This run uses the ASAP7 PDK with modified .lib files. The gates' delay, capacitance and power values were changed, so the results differ from those of the original ASAP7. The other PDK files (.lef, .gds, wire RC) are unchanged.

$ cat config.mk
export PLATFORM = asap7
export DESIGN_NAME = loop_stim_driver_flat
export DESIGN_NICKNAME = d
export VERILOG_FILES = /design/src/rtl/loop_stim_if.sv /design/src/rtl/loop_stim_driver.sv /design/src/flat_wrapper.sv
export SDC_FILE = /design/constraint.sdc
export NUM_CORES = 1
export LEC_CHECK = 0
export BUFFER_PORTS_ARGS = -buffer_cell BUFx2_ASAP7_75t_R
export CAP_MARGIN = 10
export CORE_MARGIN = 1
export CORE_UTILIZATION = 45
export CORNER = TC
export DETAILED_ROUTE_END_ITERATION = 10
export PLACE_DENSITY_LB_ADDON = 0.25
export SLEW_MARGIN = 20
export SYNTH_ARGS = -nofsm -noshare
export SYNTH_HDL_FRONTEND = slang
export SYNTH_SLANG_ARGS = --single-unit
export TC_NLDM_LIB_FILES = /design/modified/asap7sc7p5t_AO_RVT_TT_nldm_211120.lib /design/modified/asap7sc7p5t_INVBUF_RVT_TT_nldm_220122.lib /design/modified/asap7sc7p5t_OA_RVT_TT_nldm_211120.lib /design/modified/asap7sc7p5t_SIMPLE_RVT_TT_nldm_211120.lib /design/modified/asap7sc7p5t_SEQ_RVT_TT_nldm_220123.lib
$ cat constraint.sdc
# times in ps, capacitances in fF
create_clock -name clk -period 500 [get_ports clk]
set_clock_uncertainty 5 [all_clocks]
set_input_delay 25 -clock clk [delete_from_list [all_inputs] [get_ports clk]]
set_output_delay 25 -clock clk [all_outputs]
set_load 1 [all_outputs]
$ cat src/rtl/loop_stim_if.sv
// Stream bundle between a stimulus source/result sink and the loop stimulus driver.
// The master side feeds vectors and the loop net; the slave side is the driver itself.
interface loop_stim_if #(
  parameter int VEC_W = 8,
  parameter int CNT_W = 5
);
  logic             s_valid;
  logic             s_ready;
  logic [VEC_W-1:0] s_vec;
  logic [VEC_W-1:0] drv_vec;
  logic             loop_net;
  logic             busy;
  logic             r_valid;
  logic             r_ready;
  logic [VEC_W-1:0] r_vec;
  logic [CNT_W-1:0] r_toggles;
  logic             r_osc;
  logic             r_final;

  modport master (
    output s_valid, s_vec, loop_net, r_ready,
    input  s_ready, drv_vec, busy, r_valid, r_vec, r_toggles, r_osc, r_final
  );

  modport slave (
    input  s_valid, s_vec, loop_net, r_ready,
    output s_ready, drv_vec, busy, r_valid, r_vec, r_toggles, r_osc, r_final
  );
endinterface

$ cat src/rtl/loop_stim_driver.sv
// Drives stimulus vectors onto a feedback-loop block and counts transitions of one
// asynchronous loop net over a settle window, returning one result per vector.
//
// state  | meaning
// IDLE   | waiting for a vector, s_ready high
// APPLY  | vector driven, two cycles to flush the synchronizer
// SETTLE | SETTLE_CYC cycles of toggle counting
// REPORT | result held until the consumer takes it
module loop_stim_driver #(
  parameter int VEC_W      = 8,
  parameter int SETTLE_CYC = 16,
  parameter int OSC_THRESH = 2,
  parameter int CNT_W      = 5
) (
  input logic        clk,
  input logic        rst_n,
  loop_stim_if.slave bus
);

  typedef enum logic [1:0] {IDLE, APPLY, SETTLE, REPORT} state_t;

  localparam int PH_W = $clog2(SETTLE_CYC + 2);
  localparam logic [CNT_W-1:0] CNT_MAX = '1;

  state_t           state;
  state_t           state_nxt;
  logic [PH_W-1:0]  phase;
  logic             sync1;
  logic             sync2;
  logic             prev;
  logic [CNT_W-1:0] cnt;
  logic [CNT_W-1:0] cnt_inc;
  logic [VEC_W-1:0] drv_vec;
  logic [CNT_W-1:0] r_toggles;
  logic             r_osc;
  logic             r_final;
  logic             toggle;
  logic             accept;
  logic             handshake;
  logic             apply_done;
  logic             settle_done;
  logic             s_ready;
  logic             busy;
  logic             r_valid;

  assign toggle      = sync2 ^ prev;
  assign apply_done  = (state == APPLY) && (phase == PH_W'(1));
  assign settle_done = (state == SETTLE) && (phase == PH_W'(SETTLE_CYC - 1));
  assign accept      = bus.s_valid & s_ready;
  assign handshake   = r_valid & bus.r_ready;
  // Counter sticks at all-ones so long oscillations never wrap to a small count.
  assign cnt_inc     = (toggle && (cnt != CNT_MAX)) ? cnt + 1'b1 : cnt;

  always_ff @(posedge clk) begin
    if (!rst_n) state <= IDLE;
    else        state <= state_nxt;
  end

  always_comb begin
    state_nxt = state;
    case (state)
      IDLE:    if (accept)      state_nxt = APPLY;
      APPLY:   if (apply_done)  state_nxt = SETTLE;
      SETTLE:  if (settle_done) state_nxt = REPORT;
      REPORT:  if (handshake)   state_nxt = IDLE;
      default:                  state_nxt = IDLE;
    endcase
  end

  always_comb begin
    s_ready = 1'b0;
    busy    = 1'b0;
    r_valid = 1'b0;
    case (state)
      IDLE:    s_ready = rst_n;
      APPLY:   busy    = 1'b1;
      SETTLE:  busy    = 1'b1;
      REPORT: begin
        busy    = 1'b1;
        r_valid = 1'b1;
      end
      default: ;
    endcase
  end

  always_ff @(posedge clk) begin
    if (!rst_n) begin
      sync1     <= 1'b0;
      sync2     <= 1'b0;
      prev      <= 1'b0;
      phase     <= '0;
      cnt       <= '0;
      drv_vec   <= '0;
      r_toggles <= '0;
      r_osc     <= 1'b0;
      r_final   <= 1'b0;
    end else begin
      sync1 <= bus.loop_net;
      sync2 <= sync1;
      prev  <= sync2;
      case (state)
        IDLE: begin
          if (accept) begin
            drv_vec <= bus.s_vec;
            cnt     <= '0;
            phase   <= '0;
          end
        end
        APPLY: begin
          phase <= apply_done ? '0 : phase + 1'b1;
        end
        SETTLE: begin
          cnt   <= cnt_inc;
          phase <= phase + 1'b1;
          if (settle_done) begin
            r_toggles <= cnt_inc;
            r_osc     <= (cnt_inc >= CNT_W'(OSC_THRESH));
            r_final   <= sync2;
          end
        end
        default: ;
      endcase
    end
  end

  assign bus.s_ready   = s_ready;
  assign bus.busy      = busy;
  assign bus.r_valid   = r_valid;
  assign bus.drv_vec   = drv_vec;
  assign bus.r_vec     = drv_vec;
  assign bus.r_toggles = r_toggles;
  assign bus.r_osc     = r_osc;
  assign bus.r_final   = r_final;

endmodule

$ cat src/flat_wrapper.sv
// flat-port wrapper written by rule: the top's interface ports become plain ports
module loop_stim_driver_flat 
#(
  parameter int VEC_W      = 8,
  parameter int SETTLE_CYC = 16,
  parameter int OSC_THRESH = 2,
  parameter int CNT_W      = 5
)
  (clk, rst_n, bus_s_valid, bus_s_vec, bus_loop_net, bus_r_ready, bus_s_ready, bus_drv_vec, bus_busy, bus_r_valid, bus_r_vec, bus_r_toggles, bus_r_osc, bus_r_final);
  loop_stim_if #(.VEC_W(VEC_W), .CNT_W(CNT_W)) bus_i ();
  input logic clk;
  input logic rst_n;
  input wire logic [$bits(bus_i.s_valid)-1:0] bus_s_valid;
  input wire logic [$bits(bus_i.s_vec)-1:0] bus_s_vec;
  input wire logic [$bits(bus_i.loop_net)-1:0] bus_loop_net;
  input wire logic [$bits(bus_i.r_ready)-1:0] bus_r_ready;
  output wire logic [$bits(bus_i.s_ready)-1:0] bus_s_ready;
  output wire logic [$bits(bus_i.drv_vec)-1:0] bus_drv_vec;
  output wire logic [$bits(bus_i.busy)-1:0] bus_busy;
  output wire logic [$bits(bus_i.r_valid)-1:0] bus_r_valid;
  output wire logic [$bits(bus_i.r_vec)-1:0] bus_r_vec;
  output wire logic [$bits(bus_i.r_toggles)-1:0] bus_r_toggles;
  output wire logic [$bits(bus_i.r_osc)-1:0] bus_r_osc;
  output wire logic [$bits(bus_i.r_final)-1:0] bus_r_final;
  assign bus_i.s_valid = bus_s_valid;
  assign bus_i.s_vec = bus_s_vec;
  assign bus_i.loop_net = bus_loop_net;
  assign bus_i.r_ready = bus_r_ready;
  assign bus_s_ready = bus_i.s_ready;
  assign bus_drv_vec = bus_i.drv_vec;
  assign bus_busy = bus_i.busy;
  assign bus_r_valid = bus_i.r_valid;
  assign bus_r_vec = bus_i.r_vec;
  assign bus_r_toggles = bus_i.r_toggles;
  assign bus_r_osc = bus_i.r_osc;
  assign bus_r_final = bus_i.r_final;
  loop_stim_driver #(.VEC_W(VEC_W), .SETTLE_CYC(SETTLE_CYC), .OSC_THRESH(OSC_THRESH), .CNT_W(CNT_W)) u_core (.clk(clk), .rst_n(rst_n), .bus(bus_i));
endmodule
$ cat asap7_excerpts/config.mk
# Excerpt of asap7/config.mk
# The design's config.mk overrides what is set with ?=.
export DONT_USE_CELLS          = *x1p*_ASAP7* *xp*_ASAP7*
export DONT_USE_CELLS          += SDF* ICG*
export MIN_ROUTING_LAYER       ?= M2
export MIN_CLK_ROUTING_LAYER   ?= M4
export MAX_ROUTING_LAYER       ?= M7
$ cat asap7_excerpts/tech.lef
# Excerpt of asap7/lef/asap7_tech_1x_201209.lef
LAYER M1
  TYPE ROUTING ;
  DIRECTION VERTICAL ;
  PITCH 0.036 ;
  WIDTH 0.018 ;
END M1
LAYER M2
  TYPE ROUTING ;
  DIRECTION HORIZONTAL ;
  WIDTH 0.018 ;
  PITCH 0.045 0.036 ;
END M2
LAYER M3
  TYPE ROUTING ;
  DIRECTION VERTICAL ;
  PITCH 0.036 ;
  WIDTH 0.018 ;
END M3
LAYER M4
  TYPE ROUTING ;
  DIRECTION HORIZONTAL ;
  PITCH 0.048 ;
  WIDTH 0.024 ;
END M4
LAYER M5
  TYPE ROUTING ;
  DIRECTION VERTICAL ;
  PITCH 0.048 ;
  WIDTH 0.024 ;
END M5
LAYER M6
  TYPE ROUTING ;
  DIRECTION HORIZONTAL ;
  PITCH 0.064 ;
  WIDTH 0.032 ;
END M6
LAYER M7
  TYPE ROUTING ;
  DIRECTION VERTICAL ;
  PITCH 0.064 ;
  WIDTH 0.032 ;
  TYPE ROUTING ;
  DIRECTION VERTICAL ;
END M7
# Excerpt of asap7/lef/asap7sc7p5t_28_R_1x_220121a.lef
SITE asap7sc7p5t
  CLASS CORE ;
  SIZE 0.054 BY 0.270 ;
END asap7sc7p5t
$ cat asap7_excerpts/setRC.tcl
# Excerpt of asap7/setRC.tcl
# Resistance in kohm and capacitance in fF, per um of wire. Final timing uses extracted values instead.
set_layer_rc -layer M2 -resistance 4.62311E-02 -capacitance 1.84542E-01
set_layer_rc -layer M3 -resistance 3.63251E-02 -capacitance 1.53955E-01
set_layer_rc -layer M4 -resistance 2.03083E-02 -capacitance 1.89434E-01
set_layer_rc -layer M5 -resistance 1.93005E-02 -capacitance 1.71593E-01
set_layer_rc -layer M6 -resistance 1.18619E-02 -capacitance 1.76146E-01
set_layer_rc -layer M7 -resistance 1.25311E-02 -capacitance 1.47030E-01
set_wire_rc -signal -resistance 3.23151E-02 -capacitance 1.73323E-01
set_wire_rc -clock -resistance 5.13971E-02 -capacitance 1.44549E-01
$ cat asap7_excerpts/modified/cells.lib
/* modified .lib: these are not the original PDK's values */
/* An excerpt, not the whole library; the values are the modified ones that the flow read. Cells:
   for some kinds of gate, the type with the most instances after synthesis (run 1). Some cells of
   the worst setup path after synthesis (run 1) are included. Some of that path's arcs have their
   delay table, with only the index points near the path's slews and loads. Further tables are
   examples, with their first few index points only. All files have the units and conditions of the
   first. Everything else is left out. */
/* /design/modified/asap7sc7p5t_AO_RVT_TT_nldm_211120.lib (modified) */
library (asap7sc7p5t_AO_RVT_TT_nldm_211120) {
  delay_model : table_lookup;
  capacitive_load_unit (1,ff);
  leakage_power_unit : "1pW";
  time_unit : "1ps";
  voltage_unit : "1V";
  input_threshold_pct_fall : 50;
  input_threshold_pct_rise : 50;
  nom_voltage : 0.7;
  output_threshold_pct_fall : 50;
  output_threshold_pct_rise : 50;
  slew_lower_threshold_pct_fall : 10;
  slew_lower_threshold_pct_rise : 10;
  slew_upper_threshold_pct_fall : 90;
  slew_upper_threshold_pct_rise : 90;
  lu_table_template (delay_template_7x7_x1) {
    variable_1 : input_net_transition;
    variable_2 : total_output_net_capacitance;
  }
  power_lut_template (power_template_7x7_x1) {
    variable_1 : input_transition_time;
    variable_2 : total_output_net_capacitance;
  }
  cell (AO21x1_ASAP7_75t_R) {
    area : 0.08748;
    leakage_power () {
      value : 185.639;
    }
    pin (Y) {
      direction : output;
      function : "(A1 * A2) + (B)";
      max_capacitance : 46.08;
      timing () {
        related_pin : "A1";
        timing_sense : positive_unate;
        timing_type : combinational;
        cell_rise (delay_template_7x7_x1) {
          index_1 ("5, 10, 20");
          index_2 ("0.72, 1.44");
          values ( \
            "13.9677, 16.7091", \
            "14.8958, 17.6359", \
            "16.6006, 19.3436" \
          );
        }
      }
      internal_power () {
        related_pin : "B";
        when : "(!A1 * !A2)";
        rise_power (power_template_7x7_x1) {
          index_1 ("5, 10");
          index_2 ("0.72, 1.44");
          values ( \
            "0.0899541, 0.0935621", \
            "0.0862517, 0.0896559" \
          );
        }
      }
    }
    pin (A1) {
      direction : input;
      capacitance : 0.767314;
      rise_capacitance : 0.767314;
      fall_capacitance : 0.755521;
    }
    pin (A2) {
      direction : input;
      capacitance : 0.786628;
      rise_capacitance : 0.786628;
      fall_capacitance : 0.786062;
    }
    pin (B) {
      direction : input;
      capacitance : 0.787617;
      rise_capacitance : 0.779024;
      fall_capacitance : 0.787617;
    }
  }
}
/* /design/modified/asap7sc7p5t_INVBUF_RVT_TT_nldm_220122.lib (modified) */
library (asap7sc7p5t_INVBUF_RVT_TT_nldm_211120) {
  lu_table_template (delay_template_7x7_x1) {
    variable_1 : input_net_transition;
    variable_2 : total_output_net_capacitance;
  }
  power_lut_template (power_template_7x7_x1) {
    variable_1 : input_transition_time;
    variable_2 : total_output_net_capacitance;
  }
  cell (BUFx2_ASAP7_75t_R) {
    area : 0.0729;
    leakage_power () {
      value : 259.209;
    }
    pin (Y) {
      direction : output;
      function : "A";
      max_capacitance : 92.16;
      timing () {
        related_pin : "A";
        timing_sense : positive_unate;
        timing_type : combinational;
        cell_rise (delay_template_7x7_x1) {
          index_1 ("5, 10");
          index_2 ("1.44, 2.88, 5.76");
          values ( \
            "22.4522, 26.8481, 34.7694", \
            "24.809, 29.1125, 37.179" \
          );
        }
      }
    }
    pin (A) {
      direction : input;
      capacitance : 0.699905;
      rise_capacitance : 0.699905;
      fall_capacitance : 0.699841;
    }
  }
  cell (INVx1_ASAP7_75t_R) {
    area : 0.04374;
    leakage_power () {
      value : 99.2481;
    }
    pin (Y) {
      direction : output;
      function : "!A";
      max_capacitance : 46.08;
      timing () {
        related_pin : "A";
        timing_sense : negative_unate;
        timing_type : combinational;
        cell_rise (delay_template_7x7_x1) {
          index_1 ("5, 10");
          index_2 ("0.72, 1.44, 2.88");
          values ( \
            "6.42365, 9.15236, 14.4852", \
            "8.0904, 10.8028, 16.101" \
          );
        }
      }
      internal_power () {
        related_pin : "A";
        rise_power (power_template_7x7_x1) {
          index_1 ("5, 10, 20");
          index_2 ("0.72, 1.44, 2.88");
          values ( \
            "0.086319, 0.0885775, 0.0901033", \
            "0.0825283, 0.084659, 0.0853115", \
            "0.0811991, 0.082546, 0.0852234" \
          );
        }
      }
    }
    pin (A) {
      direction : input;
      capacitance : 0.867899;
      rise_capacitance : 0.867899;
      fall_capacitance : 0.867506;
    }
  }
}
/* /design/modified/asap7sc7p5t_OA_RVT_TT_nldm_211120.lib (modified) */
library (asap7sc7p5t_OA_RVT_TT_nldm_211120) {
  lu_table_template (delay_template_7x7_x1) {
    variable_1 : input_net_transition;
    variable_2 : total_output_net_capacitance;
  }
  cell (OA211x2_ASAP7_75t_R) {
    area : 0.11664;
    leakage_power () {
      value : 226.578;
    }
    pin (Y) {
      direction : output;
      function : "(A1 * B * C) + (A2 * B * C)";
      max_capacitance : 92.16;
      timing () {
        related_pin : "A1";
        timing_sense : positive_unate;
        timing_type : combinational;
        cell_rise (delay_template_7x7_x1) {
          index_1 ("5, 10, 20");
          index_2 ("1.44, 2.88");
          values ( \
            "24.7467, 28.6851", \
            "26.0722, 30.0154", \
            "28.9836, 32.9127" \
          );
        }
      }
    }
    pin (A1) {
      direction : input;
      capacitance : 0.712614;
      rise_capacitance : 0.70536;
      fall_capacitance : 0.712614;
    }
    pin (A2) {
      direction : input;
      capacitance : 0.754686;
      rise_capacitance : 0.75431;
      fall_capacitance : 0.754686;
    }
    pin (B) {
      direction : input;
      capacitance : 0.574966;
      rise_capacitance : 0.574966;
      fall_capacitance : 0.565822;
    }
    pin (C) {
      direction : input;
      capacitance : 0.590503;
      rise_capacitance : 0.590503;
      fall_capacitance : 0.57795;
    }
  }
}
/* /design/modified/asap7sc7p5t_SIMPLE_RVT_TT_nldm_211120.lib (modified) */
library (asap7sc7p5t_SIMPLE_RVT_TT_nldm_211120) {
  lu_table_template (delay_template_7x7_x1) {
    variable_1 : input_net_transition;
    variable_2 : total_output_net_capacitance;
  }
  cell (AND2x2_ASAP7_75t_R) {
    area : 0.08748;
    leakage_power () {
      value : 172.254;
    }
    pin (Y) {
      direction : output;
      function : "(A * B)";
      max_capacitance : 92.16;
    }
    pin (A) {
      direction : input;
      capacitance : 0.584824;
      rise_capacitance : 0.584824;
      fall_capacitance : 0.568825;
    }
    pin (B) {
      direction : input;
      capacitance : 0.63685;
      rise_capacitance : 0.63649;
      fall_capacitance : 0.63685;
    }
  }
  cell (AND3x2_ASAP7_75t_R) {
    area : 0.10206;
    pin (Y) {
      direction : output;
      function : "(A * B * C)";
      max_capacitance : 92.16;
      timing () {
        related_pin : "C";
        timing_sense : positive_unate;
        timing_type : combinational;
        cell_fall (delay_template_7x7_x1) {
          index_1 ("20, 40");
          index_2 ("1.44, 2.88");
          values ( \
            "35.5413, 40.056", \
            "45.3125, 49.9297" \
          );
        }
      }
    }
    pin (A) {
      direction : input;
      capacitance : 0.714454;
      rise_capacitance : 0.712891;
      fall_capacitance : 0.714454;
    }
    pin (B) {
      direction : input;
      capacitance : 0.666474;
      rise_capacitance : 0.666474;
      fall_capacitance : 0.652636;
    }
    pin (C) {
      direction : input;
      capacitance : 0.706778;
      rise_capacitance : 0.706778;
      fall_capacitance : 0.691958;
    }
  }
  cell (NAND2x1_ASAP7_75t_R) {
    area : 0.08748;
    leakage_power () {
      value : 133.204;
    }
    pin (Y) {
      direction : output;
      function : "(!A) + (!B)";
      max_capacitance : 46.08;
      timing () {
        related_pin : "A";
        timing_sense : negative_unate;
        timing_type : combinational;
        cell_rise (delay_template_7x7_x1) {
          index_1 ("5, 10, 20");
          index_2 ("0.72, 1.44");
          values ( \
            "11.5186, 14.8088", \
            "13.4227, 16.8209", \
            "17.4833, 20.8175" \
          );
        }
      }
    }
    pin (A) {
      direction : input;
      capacitance : 1.29714;
      rise_capacitance : 1.29714;
      fall_capacitance : 1.2497;
    }
    pin (B) {
      direction : input;
      capacitance : 1.29733;
      rise_capacitance : 1.29538;
      fall_capacitance : 1.29733;
    }
  }
  cell (NOR2x1_ASAP7_75t_R) {
    area : 0.08748;
    leakage_power () {
      value : 171.511;
    }
    pin (Y) {
      direction : output;
      function : "(!A * !B)";
      max_capacitance : 46.08;
      timing () {
        related_pin : "A";
        timing_sense : negative_unate;
        timing_type : combinational;
        cell_rise (delay_template_7x7_x1) {
          index_1 ("5, 10, 20");
          index_2 ("0.72, 1.44, 2.88");
          values ( \
            "8.64141, 11.2537, 16.3999", \
            "10.0414, 12.6743, 17.8473", \
            "12.2642, 15.1939, 20.3946" \
          );
        }
      }
    }
    pin (A) {
      direction : input;
      capacitance : 1.4019;
      rise_capacitance : 1.34924;
      fall_capacitance : 1.4019;
    }
    pin (B) {
      direction : input;
      capacitance : 1.42405;
      rise_capacitance : 1.42405;
      fall_capacitance : 1.42059;
    }
  }
  cell (OR3x1_ASAP7_75t_R) {
    area : 0.08748;
    leakage_power () {
      value : 145.216;
    }
    pin (Y) {
      direction : output;
      function : "(A) + (B) + (C)";
      max_capacitance : 46.08;
      timing () {
        related_pin : "B";
        timing_sense : positive_unate;
        timing_type : combinational;
        cell_fall (delay_template_7x7_x1) {
          index_1 ("40, 80, 160");
          index_2 ("0.72, 1.44, 2.88");
          values ( \
            "54.5875, 60.1789, 69.3929", \
            "64.9743, 70.8511, 80.3889", \
            "80.3955, 86.6789, 96.6743" \
          );
        }
      }
    }
    pin (A) {
      direction : input;
      capacitance : 0.828113;
      rise_capacitance : 0.828113;
      fall_capacitance : 0.825177;
    }
    pin (B) {
      direction : input;
      capacitance : 0.774287;
      rise_capacitance : 0.75844;
      fall_capacitance : 0.774287;
    }
    pin (C) {
      direction : input;
      capacitance : 0.774687;
      rise_capacitance : 0.757362;
      fall_capacitance : 0.774687;
    }
  }
  cell (OR5x1_ASAP7_75t_R) {
    area : 0.11664;
    pin (Y) {
      direction : output;
      function : "(A) + (B) + (C) + (D) + (E)";
      max_capacitance : 46.08;
      timing () {
        related_pin : "D";
        timing_sense : positive_unate;
        timing_type : combinational;
        cell_fall (delay_template_7x7_x1) {
          index_1 ("40, 80");
          index_2 ("0.72, 1.44");
          values ( \
            "79.15, 86.1401", \
            "87.5559, 94.7272" \
          );
        }
      }
    }
    pin (A) {
      direction : input;
      capacitance : 0.723325;
      rise_capacitance : 0.723325;
      fall_capacitance : 0.721416;
    }
    pin (B) {
      direction : input;
      capacitance : 0.657534;
      rise_capacitance : 0.641418;
      fall_capacitance : 0.657534;
    }
    pin (C) {
      direction : input;
      capacitance : 0.655208;
      rise_capacitance : 0.638631;
      fall_capacitance : 0.655208;
    }
    pin (D) {
      direction : input;
      capacitance : 0.65609;
      rise_capacitance : 0.639857;
      fall_capacitance : 0.65609;
    }
    pin (E) {
      direction : input;
      capacitance : 0.708322;
      rise_capacitance : 0.690913;
      fall_capacitance : 0.708322;
    }
  }
  cell (OR5x2_ASAP7_75t_R) {
    area : 0.13122;
    pin (Y) {
      direction : output;
      function : "(A) + (B) + (C) + (D) + (E)";
      max_capacitance : 92.16;
      timing () {
        related_pin : "E";
        timing_sense : positive_unate;
        timing_type : combinational;
        cell_fall (delay_template_7x7_x1) {
          index_1 ("20, 40, 80");
          index_2 ("2.88, 5.76");
          values ( \
            "98.4765, 110.966", \
            "103.378, 115.89", \
            "111.504, 124.143" \
          );
        }
      }
    }
    pin (A) {
      direction : input;
      capacitance : 0.723947;
      rise_capacitance : 0.723947;
      fall_capacitance : 0.720945;
    }
    pin (B) {
      direction : input;
      capacitance : 0.657269;
      rise_capacitance : 0.641047;
      fall_capacitance : 0.657269;
    }
    pin (C) {
      direction : input;
      capacitance : 0.654688;
      rise_capacitance : 0.63818;
      fall_capacitance : 0.654688;
    }
    pin (D) {
      direction : input;
      capacitance : 0.656813;
      rise_capacitance : 0.639183;
      fall_capacitance : 0.656813;
    }
    pin (E) {
      direction : input;
      capacitance : 0.70867;
      rise_capacitance : 0.689784;
      fall_capacitance : 0.70867;
    }
  }
  cell (XNOR2x2_ASAP7_75t_R) {
    area : 0.16038;
    leakage_power () {
      value : 357.171;
    }
    pin (Y) {
      direction : output;
      function : "(A * B) + (!A * !B)";
      max_capacitance : 92.16;
      timing () {
        related_pin : "A";
        timing_sense : positive_unate;
        timing_type : combinational;
        when : "B";
        cell_rise (delay_template_7x7_x1) {
          index_1 ("5, 10");
          index_2 ("1.44, 2.88, 5.76");
          values ( \
            "21.4503, 25.0704, 31.2872", \
            "22.5813, 26.2009, 32.4189" \
          );
        }
      }
    }
    pin (A) {
      direction : input;
      capacitance : 1.12828;
      rise_capacitance : 1.12334;
      fall_capacitance : 1.12828;
    }
    pin (B) {
      direction : input;
      capacitance : 1.0908;
      rise_capacitance : 1.0908;
      fall_capacitance : 0.969493;
    }
  }
}
/* /design/modified/asap7sc7p5t_SEQ_RVT_TT_nldm_220123.lib (modified) */
library (asap7sc7p5t_SEQ_RVT_TT_nldm_220123) {
  lu_table_template (delay_template_7x7) {
    variable_1 : input_net_transition;
    variable_2 : total_output_net_capacitance;
  }
  power_lut_template (passive_power_template_7x1) {
    variable_1 : input_transition_time;
  }
  cell (DFFHQNx1_ASAP7_75t_R) {
    area : 0.2916;
    leakage_power () {
      value : 298.658;
    }
    pin (QN) {
      direction : output;
      function : "IQN";
      max_capacitance : 46.08;
      timing () {
        related_pin : "CLK";
        timing_sense : non_unate;
        timing_type : rising_edge;
        cell_fall (delay_template_7x7) {
          index_1 ("5, 10, 20");
          index_2 ("2.88, 5.76, 11.52");
          values ( \
            "59.5343, 72.0849, 92.9228", \
            "61.2899, 73.8409, 94.6737", \
            "64.5938, 77.1479, 97.988" \
          );
        }
      }
    }
    pin (CLK) {
      direction : input;
      capacitance : 0.607662;
      rise_capacitance : 0.607318;
      fall_capacitance : 0.607662;
      internal_power () {
        when : "(!D * !QN)";
        fall_power (passive_power_template_7x1) {
          index_1 ("5, 10");
          values ( \
            "0.395948, 0.393579" \
          );
        }
      }
    }
    pin (D) {
      direction : input;
      capacitance : 0.715292;
      rise_capacitance : 0.715292;
      fall_capacitance : 0.711304;
    }
    ff (IQN,IQNN) {
      clocked_on : "CLK";
      next_state : "!D";
    }
  }
}
The following results are with the modified .lib, not the original.
# Word level (Yosys, flattened, before mapping)
# Index checks and enable logic that the tools add are counted.
word_totals:
  register_bits: 30
  inputBits: 13
  output_inout_bits: 26
  word_cells: 51
classes:
  n_addsub: 2
  order_cmp: 1
  eq_ne: 10
  muxes: 13
  bitwise_logic: 3
  n_reduce_logical: 12
op_table:
  columns: ["cell", "n"]
  rows:
  - ["$mux W5", 3]
  - ["$pmux W5 S3", 1]
  - ["$add A5 B1 Y5 const B", 2]
  - ["$pmux W5 S2", 1]
  - ["$mux W2", 4]
  - ["$ne A2 B1 Y1 const B", 4]
  - ["$pmux W2 S4", 1]
  - ["$reduce_and A2 Y1", 4]
  - ["$eq A5 B1 Y1 const B", 1]
  - ["$eq A5 B4 Y1 const B", 1]
  - ["$ge A5 B2 Y1 const B", 1]
  - ["$ne A5 B5 Y1 const B", 1]
  - ["$eq A2 B2 Y1 const B", 2]
  - ["$reduce_and A4 Y1", 1]
  - ["$logic_and A1 B1 Y1", 3]
  - ["$mux W1", 3]
  - ["$reduce_bool A3 Y1", 1]
  - ["$reduce_or A3 Y1", 1]
  - ["$and A1 B1 Y1", 2]
  - ["$eq A2 B1 Y1 const B", 1]
  - ["$logic_not A2 Y1", 1]
  - ["$reduce_bool A2 Y1", 1]
  - ["$xor A1 B1 Y1", 1]

# Depth between registers and ports, before layout
# Gate-level depths: netlist (run 1).
depth:
  word_depth: 5
  depth_mapped: 7

# Worst setup path after synthesis (run 1)
# No wires, ideal clock.
synth_timing:
  kind: "reg2reg"
  start: "register u_core.phase[0]"
  end: "register u_core.r_osc, in the netlist u_core.bus.r_osc"
  setup_time_ps: 6.6
  t_arrival_ps: 365.1
  path_slack_ps: 123.3
  stages_incl_launch_ff: 5
  n_path_buf: 0
  synth_period_minus_slack_ps: 376.7
  cell_sequence: "DFFHQNx1 > OR3x1 > OR5x2 > OR5x1 > AND3x2"
synth_via:
  elab_chain_cells: 3
synth_lines:
  columns: ["element", "line_no", "text"]
  rows:
  - ["start, declared", "loop_stim_driver.sv:27", "logic [PH_W-1:0] phase;"]
  - ["start signal, assigned", "loop_stim_driver.sv:110", "phase <= apply_done ? '0 : phase + 1'b1;"]
  - ["start signal, assigned", "loop_stim_driver.sv:114", "phase <= phase + 1'b1;"]
  - ["$eq A5 B4 Y1", "loop_stim_driver.sv:48", "assign settle_done = (state == SETTLE) && (phase == PH_W'(SETTLE_CYC - 1));"]
  - ["$logic_and A1 B1 Y1", "loop_stim_driver.sv:48", null]
  - ["$reduce_and A2 Y1 (no source line)", null, null]
  - ["end signal, assigned", "loop_stim_driver.sv:117", "r_osc <= (cnt_inc >= CNT_W'(OSC_THRESH));"]
  - ["end, declared", "loop_stim_driver.sv:35", "logic r_osc;"]
# Every way passes these cells.
# A chain may end at the register's enable or synchronous reset.

# Final worst setup path (run 1)
# Ends and elaborated chain as after synthesis.

# Use of the excerpt's cells after synthesis (run 1)
synth_cell_usage:
  columns: ["lib_cell", "n", "area_um2"]
  rows:
  - ["INVx1", 33, 1.443]
  - ["DFFHQNx1", 30, 8.748]
  - ["BUFx2", 17, 1.239]
  - ["AO21x1", 15, 1.312]
  - ["AND2x2", 14, 1.225]
  - ["NAND2x1", 11, 0.962]
  - ["OA211x2", 7, 0.816]
  - ["NOR2x1", 6, 0.525]
  - ["OR3x1", 4, 0.350]
  - ["OR5x1", 3, 0.350]
  - ["XNOR2x2", 1, 0.160]
  - ["OR5x2", 1, 0.131]
  - ["AND3x2", 1, 0.102]
  - ["types not in the excerpt (15)", 43, 4.986]
  - ["total", 186, 22.351]

# Cell delays on the worst setup path before layout (run 1)
# No wires, ideal clock.
synth_launch:
  kind: "reg2reg"
  launch_clk_at_ps: 0.0
synth_path_arcs:
  columns: ["lib_cell", "pins", "edges", "in_slew_ps", "fanout", "load_fF", "arc_delay_ps", "out_arrival_ps"]
  rows:
  - ["DFFHQNx1", "CLK->QN", "rise->fall", 0.0, 6, 4.48, 64.8, 64.8]
  - ["OR3x1", "B->Y", "fall->fall", 45.5, 4, 2.86, 70.8, 135.6]
  - ["OR5x2", "E->Y", "fall->fall", 40.9, 5, 4.98, 112.7, 248.2]
  - ["OR5x1", "D->Y", "fall->fall", 51.2, 1, 0.69, 81.2, 329.5]
  - ["AND3x2", "C->Y", "fall->fall", 24.9, 1, 0.71, 35.7, 365.1]
synth_path_end:
  t_arrival_ps: 365.1
  required_time_ps: 488.4
  path_slack_ps: 123.3

The following results are with the modified .lib, not the original.
==> flow_metrics.tcl, run 1 <==
set metrics [dict create \
    p_leak_nw 38.3 \
    cp-start-kind "register" \
    crit_start "u_core.phase[0]" \
    cp_cell_sequence "OR3x1 -> OR5x2 -> BUFx3 -> NAND2x1 -> AND3x2" \
    grt_max_degree 25 \
    hpwlAfterDp_um 289 \
    track_usage_pct 6.54 \
    critical_path.reg2reg.startpoint "u_core.phase[0]" \
    ys_warn_count 1 \
    synthArstFlopShare_pct 0 \
    slew_headroom_pct 56.5 \
    fp.coreArea_um2 47.4 \
    die-area_um2 81.8 \
    worst-endpoint-required_ps 550 \
    vias_per_cell 5.91 \
    rsz0062_at_grt "no" \
    cp.arrival_ps 458 \
    rr_worst_depth 5 \
    gp_congestion 0.507 \
    max_cap_viol_count 0 \
    synthCells 186 \
    status "finished clean" \
    grt_util_m3_pct 13.1 \
    slew_violations 0 \
    worst_slack_ps 92.1 \
    grtUsagem2_pct 13.6 \
    drt_first_pass_iters 4 \
    fin_crit_ps 408 \
    synth_seq_cells 30 \
    cp-end-kind "register" \
    hold_path_class "in -> reg" \
    root_buffer "BUFx2" \
    cts_inserted_buffers 5 \
    diodes 0 \
    synthToLayoutAreaGrowth_pct 22.8 \
    ys_seq_area_share_pct 39.1 \
    fp-row-count 25 \
    chipWidth_um 9.05 \
    drt_iter0_drc 35 \
    vias 1678 \
    nets 248 \
    cts_htree_levels 2 \
    hold_slack_ps 10.9 \
    hp-start "bus_s_vec[0]" \
    grt_pass1_wl_um 674 \
    max-clock-path-buffers 2 \
    fmax_mhz 2450 \
    fillers 275 \
    overflow 0 \
    clock_sinks 30 \
    fin_tns_setup_ps 0 \
    start_util_pct 47.2 \
    syn-num-nets 199 \
    io_buffers 38 \
    worst_pin_slew_ps 139 \
    grt_pass1_vias 1603 \
    syn_area_um2 22.4 \
    powerDensity_nw_per_um2 4470 \
    grt_util_m4_pct 3.07 \
    setup_viol 0 \
    ios 39 \
    min_path_cells 4 \
    grt-busiest-layer "M2" \
    max_stage_delay_ps 107 \
    post_route_cells_drive_above_1_share_pct 44.4 \
    cts_tree "done" \
    cts-resized-gates 0 \
    path_clk_slew_ps 41 \
    finalCritPeriodShare_pct 81.6 \
    pre_cts_slack_ps 99.5 \
    worst-path-max-fanout 12 \
    crit_type "reg -> reg" \
    wirelength_um 407 \
    ant_nets 0 \
    wl_per_cell_um 1.43 \
    ir_drop_uv 933 \
    clock_latency_ps 72 \
    synth_ff_type "DFFHQNx1" \
    syn_area_per_cell_um2 0.120 \
    drc 0 \
    critPathSlowestCell "OR5x2" \
    cts_setup_buffers 0 \
    hold_violations 0 \
    dieHeight_um 9.05 \
    yosysUniqueCellTypes 28 \
]
==> layout make-up <==
class                      instances  area [um^2]  area share (%)
timing repair buffer              60         4.42            16.1
multi-input combinational        105         10.8            39.5
inverter                          33         1.44            5.26
sequential                        30         8.75            31.9
clock buffer                       6        0.539            1.97
tap                               50         1.46            5.31
==> cells in the final DEF (no fill, tap or decap), types with 3 or more instances in the layout <==
cell type,Yosys,routed
AND4x1,4,4
OR3x1,4,4
NAND2x1,11,11
AND2x2,14,14
INVx1,33,33
BUFx2,17,62
OR5x1,3,3
AO32x1,3,3
DFFHQNx1,30,30
AND3x1,13,13
BUFx3,1,3
OA211x2,7,7
NOR2x1,6,6
AO21x1,15,15
OA21x2,6,6
AO31x2,3,3
==> worst max-delay path, delay by kind of cell, from the launching register on <==
kind	cells	cell delay, ps
flip-flops	1	79
AND/OR/NAND/NOR	4	249
buffers and inverters	1	57
==> state kept, by name (all words and copies together) (netlist names) <==
name	count
u_core.bus.drv_vec	8
u_core.bus.r_toggles	5
u_core.cnt	5
u_core.phase	5
u_core.state	2
u_core.bus.r_final	1
u_core.bus.r_osc	1
u_core.prev	1
u_core.sync1	1
u_core.sync2	1
==> cell usage after synthesis (all sizes together), types with 2 or more instances <==
| cell type | instances | area, um^2 |
|---|---|---|
| AO31 | 3 | 0.700 |
| DFFHQN | 30 | 8.75 |
| NOR2 | 6 | 0.525 |
| OR4 | 2 | 0.204 |
| BUF | 18 | 1.33 |
| OR5 | 4 | 0.481 |
| AOI21 | 2 | 0.233 |
| AND3 | 14 | 1.24 |
| AND2 | 14 | 1.22 |
| OA21 | 6 | 0.612 |
| OR3 | 4 | 0.350 |
| AND4 | 4 | 0.408 |
| OR2 | 2 | 0.175 |
| AO21 | 15 | 1.31 |
| NAND2 | 11 | 0.962 |
| AO32 | 3 | 0.350 |
| OA211 | 7 | 0.816 |
| INV | 33 | 1.44 |
| AND5 | 2 | 0.233 |
==> final timing paths <==
kind / to / slack (ps)
worst max-delay path: u_core.bus.r_osc / 92
worst min-delay path: u_core.bus.drv_vec[0] / 11
worst max register to register: u_core.bus.r_osc / 92
worst min register to register: u_core.sync2 / 68
==> report_power, final <==
| group | internal (mW) | switching, mW |
|---|---|---|
| logic | 0.0119 | 0.0155 |
| registers | 0.0510 | 0.00223 |
| clock network | 0.0158 | 0.0262 |
==> layer usage <==
| metal | routed length (um) | vias to the layer above |
|---|---|---|
| M7 | 0 | - |
| M6 | 0 | 0 |
| M5 | 16 | 0 |
| M4 | 33 | 24 |
| M3 | 191 | 80 |
| M2 | 165 | 862 |
| M1 | - | 712 |
==> per-stage QoR <==
stage,utilization [%],instance area (um^2),cells,power (mW)
after CTS,57.9,27.4,284,0.124
after detailed placement,53.8,25.5,259,0.0803
after global placement,53.8,25.5,259,0.0803
final,57.9,27.4,284,0.123
after floorplan,-,22.4,186,0.0749
after global routing,57.9,27.4,284,0.127
==> cells by family (layout without fill, tap and decap cells) <==
logic type | Yosys count | after routing | share of synthesized area [%]
AOI/OAI and AO/OA | 40 | 40 | 21.1
DFF | 30 | 30 | 39.1
and+or+nand+nor | 63 | 63 | 26.0
buffers and inverters | 51 | 99 | 12.4
xor gates and xnor gates | 2 | 2 | 1.44
==> repair_timing <==
| action | in CTS | in global routing |
|---|---|---|
| hold endpoints to repair | 10 | 0 |
| endpoints found under the setup margin | 0 | 0 |
| hold buffers | 19 | 0 |
No activity file was read; power rests on OpenSTA's default activity.
==> run 2: changes to the inputs <==
- clock period: 500 -> 360 ps (I/O delays scaled with it)
The following results are with the modified .lib, not the original.
==> flow_metrics.tcl, run 2 (synthesized netlist as in run 1, its figures left out) <==
set metrics [dict create \
    gp_congestion 0.509 \
    crit_family "simple AND/OR/NAND/NOR gates" \
    diodes 0 \
    slew_violations 0 \
    post-place-cells 272 \
    drt_first_pass_iters 2 \
    ff2ff_setup_slack_ps 4 \
    max_stage_delay_ps 112 \
    cts_inserted_buffers 5 \
    ios 39 \
    grt_pass1_vias 1675 \
    fin_crit_ps 356 \
    synthToLayoutAreaGrowth_pct 28.6 \
    powerDensity_nw_per_um2 6060 \
    drt_iter0_drc 30 \
    wirelength_um 423 \
    wl_m4_um 37 \
    post_route_cells_drive_above_1_share_pct 47.4 \
    track_usage_pct 6.76 \
    pre_cts_slack_ps 3.77 \
    grt_max_degree 23 \
    cp-start-kind "register" \
    layout_common_cells "62 x BUFx2, 33 x INVx1, 30 x DFFHQNx1, 15 x AO21x1, 14 x AND2x2" \
    wl_m2_um 169 \
    wl_per_cell_um 1.42 \
    critPathSlowestCell "OR5x2" \
    worst-endpoint-required_ps 427 \
    p_leak_nw 44.0 \
    finalCritPeriodShare_pct 99.0 \
    setup_viol 0 \
    overflow 0 \
    fmax_mhz 2810 \
    worst_pin_slew_ps 104 \
    slew_headroom_pct 67.6 \
    largest_reg_flops 8 \
    cp.arrival_ps 423 \
    min_path_cells 4 \
    crit_type "reg -> reg" \
    drc 0 \
    hold_violations 0 \
    ant_nets 0 \
    fp-row-count 25 \
    cts_setup_buffers 0 \
    rsz0062_at_grt "yes" \
    status "finished clean" \
    crit_buf_inv 0 \
    worst-path-max-fanout 4 \
    power_mw 0.174 \
    rr_worst_depth 4 \
    fp.coreArea_um2 47.4 \
    critical_path.reg2reg.startpoint "u_core.phase[2]" \
    worst_slack_ps 3.65 \
    hp-start "bus_s_vec[5]" \
    clock_sinks 30 \
    root_buffer "BUFx2" \
    max-clock-path-buffers 2 \
    stdcell_count 297 \
    vias_per_cell 5.72 \
    maxUsedRoutingLayer "M5" \
    die-area_um2 81.8 \
    path_clk_slew_ps 42 \
    nets 261 \
    chipWidth_um 9.05 \
    cp_cell_sequence "OR3x1 -> OR5x2 -> OR5x1 -> AND3x2" \
    hold_path_class "in -> reg" \
    route.m3.wl_um 196 \
    clock_latency_ps 72 \
    vias 1700 \
    hpwlAfterDp_um 312 \
    min_to "u_core.bus.drv_vec[5]" \
    start_util_pct 47.2 \
    r2r-end "u_core.bus.r_osc" \
    top_register "u_core.bus.drv_vec" \
    io_buffers 38 \
    dieHeight_um 9.05 \
    cp-end-kind "register" \
    max_cap_viol_count 0 \
    cts_htree_levels 2 \
    grt_pass1_wl_um 691 \
    cts_tree "done" \
    ir_drop_uv 1250 \
    layout_commonest_cell "BUFx2" \
]
-- run 2: changes by cell type in the layout (fill, tap and decap cells not counted), sizes merged --
| cell | before | now |
|---|---|---|
| BUF | 66 | 79 |
-- run 2: worst min-delay path: stages --
cell	delay [ps]
BUFx2	20
BUFx2	24
BUFx2	24
AO21x1	17
-- run 2: how the worst max path moves through the flow --
stage | from | to | slack, ps | cells past startpoint
after CTS | u_core.phase[2] | u_core.bus.r_toggles[0] | 3 | 5
after global placement | u_core.phase[2] | u_core.bus.r_toggles[0] | 7 | 5
final | u_core.phase[2] | u_core.bus.r_osc | 4 | 4
after global routing | u_core.phase[2] | u_core.bus.r_osc | -3 | 4
after detailed placement | u_core.phase[2] | u_core.bus.r_toggles[0] | 4 | 5
after floorplan | u_core.phase[0] | u_core.bus.r_toggles[4] | -13 | 5
-- run 2: layout make-up --
type / count / area, um^2
Clock buffer: 6 / 0.539
Multi-Input combinational cell: 105 / 10.8
Fill cell: 265 / 18.6
Sequential cell: 30 / 8.75
Inverter: 33 / 1.44
Tap cell: 50 / 1.46
Timing Repair Buffer: 73 / 5.73
-- run 2: metrics by stage --
| step | setup TNS (ps) | util, % | hold WS [ps] | area [um^2] |
|---|---|---|---|---|
| final | 0 | 60.7 | 4.02 | 28.8 |
| after global routing | -2.64 | 60.7 | 0.366 | 28.8 |
| after CTS | 0 | 60.6 | 2.29 | 28.7 |
| after detailed placement | 0 | 56.5 | 40.8 | 26.8 |
| after global placement | 0 | 56.5 | 40.5 | 26.8 |
| after floorplan | -77.1 | - | 18.5 | 22.4 |
-- run 2: what timing repair did --
action	CTS	global route
gates resized for setup	1	1
setup endpoints to repair	1	3
hold buffers	19	0
pin swaps	0	1
endpoints found under the hold margin	10	0
-- run 2: where the power goes --
| part | internal [mW] | switching [mW] | leakage [nW] |
|---|---|---|---|
| Clock | 0.0220 | 0.0377 | 1.10 |
| Combinational | 0.0185 | 0.0235 | 34.3 |
| Sequential | 0.0708 | 0.00189 | 8.63 |
-- run 2: metal layers --
layer  vias to the layer above  track usage, %
M7                           -               0
M5                           0            2.51
M3                          85            13.4
M6                           0               0
M2                         852            14.3
M4                          25            2.81
M1                         738               -
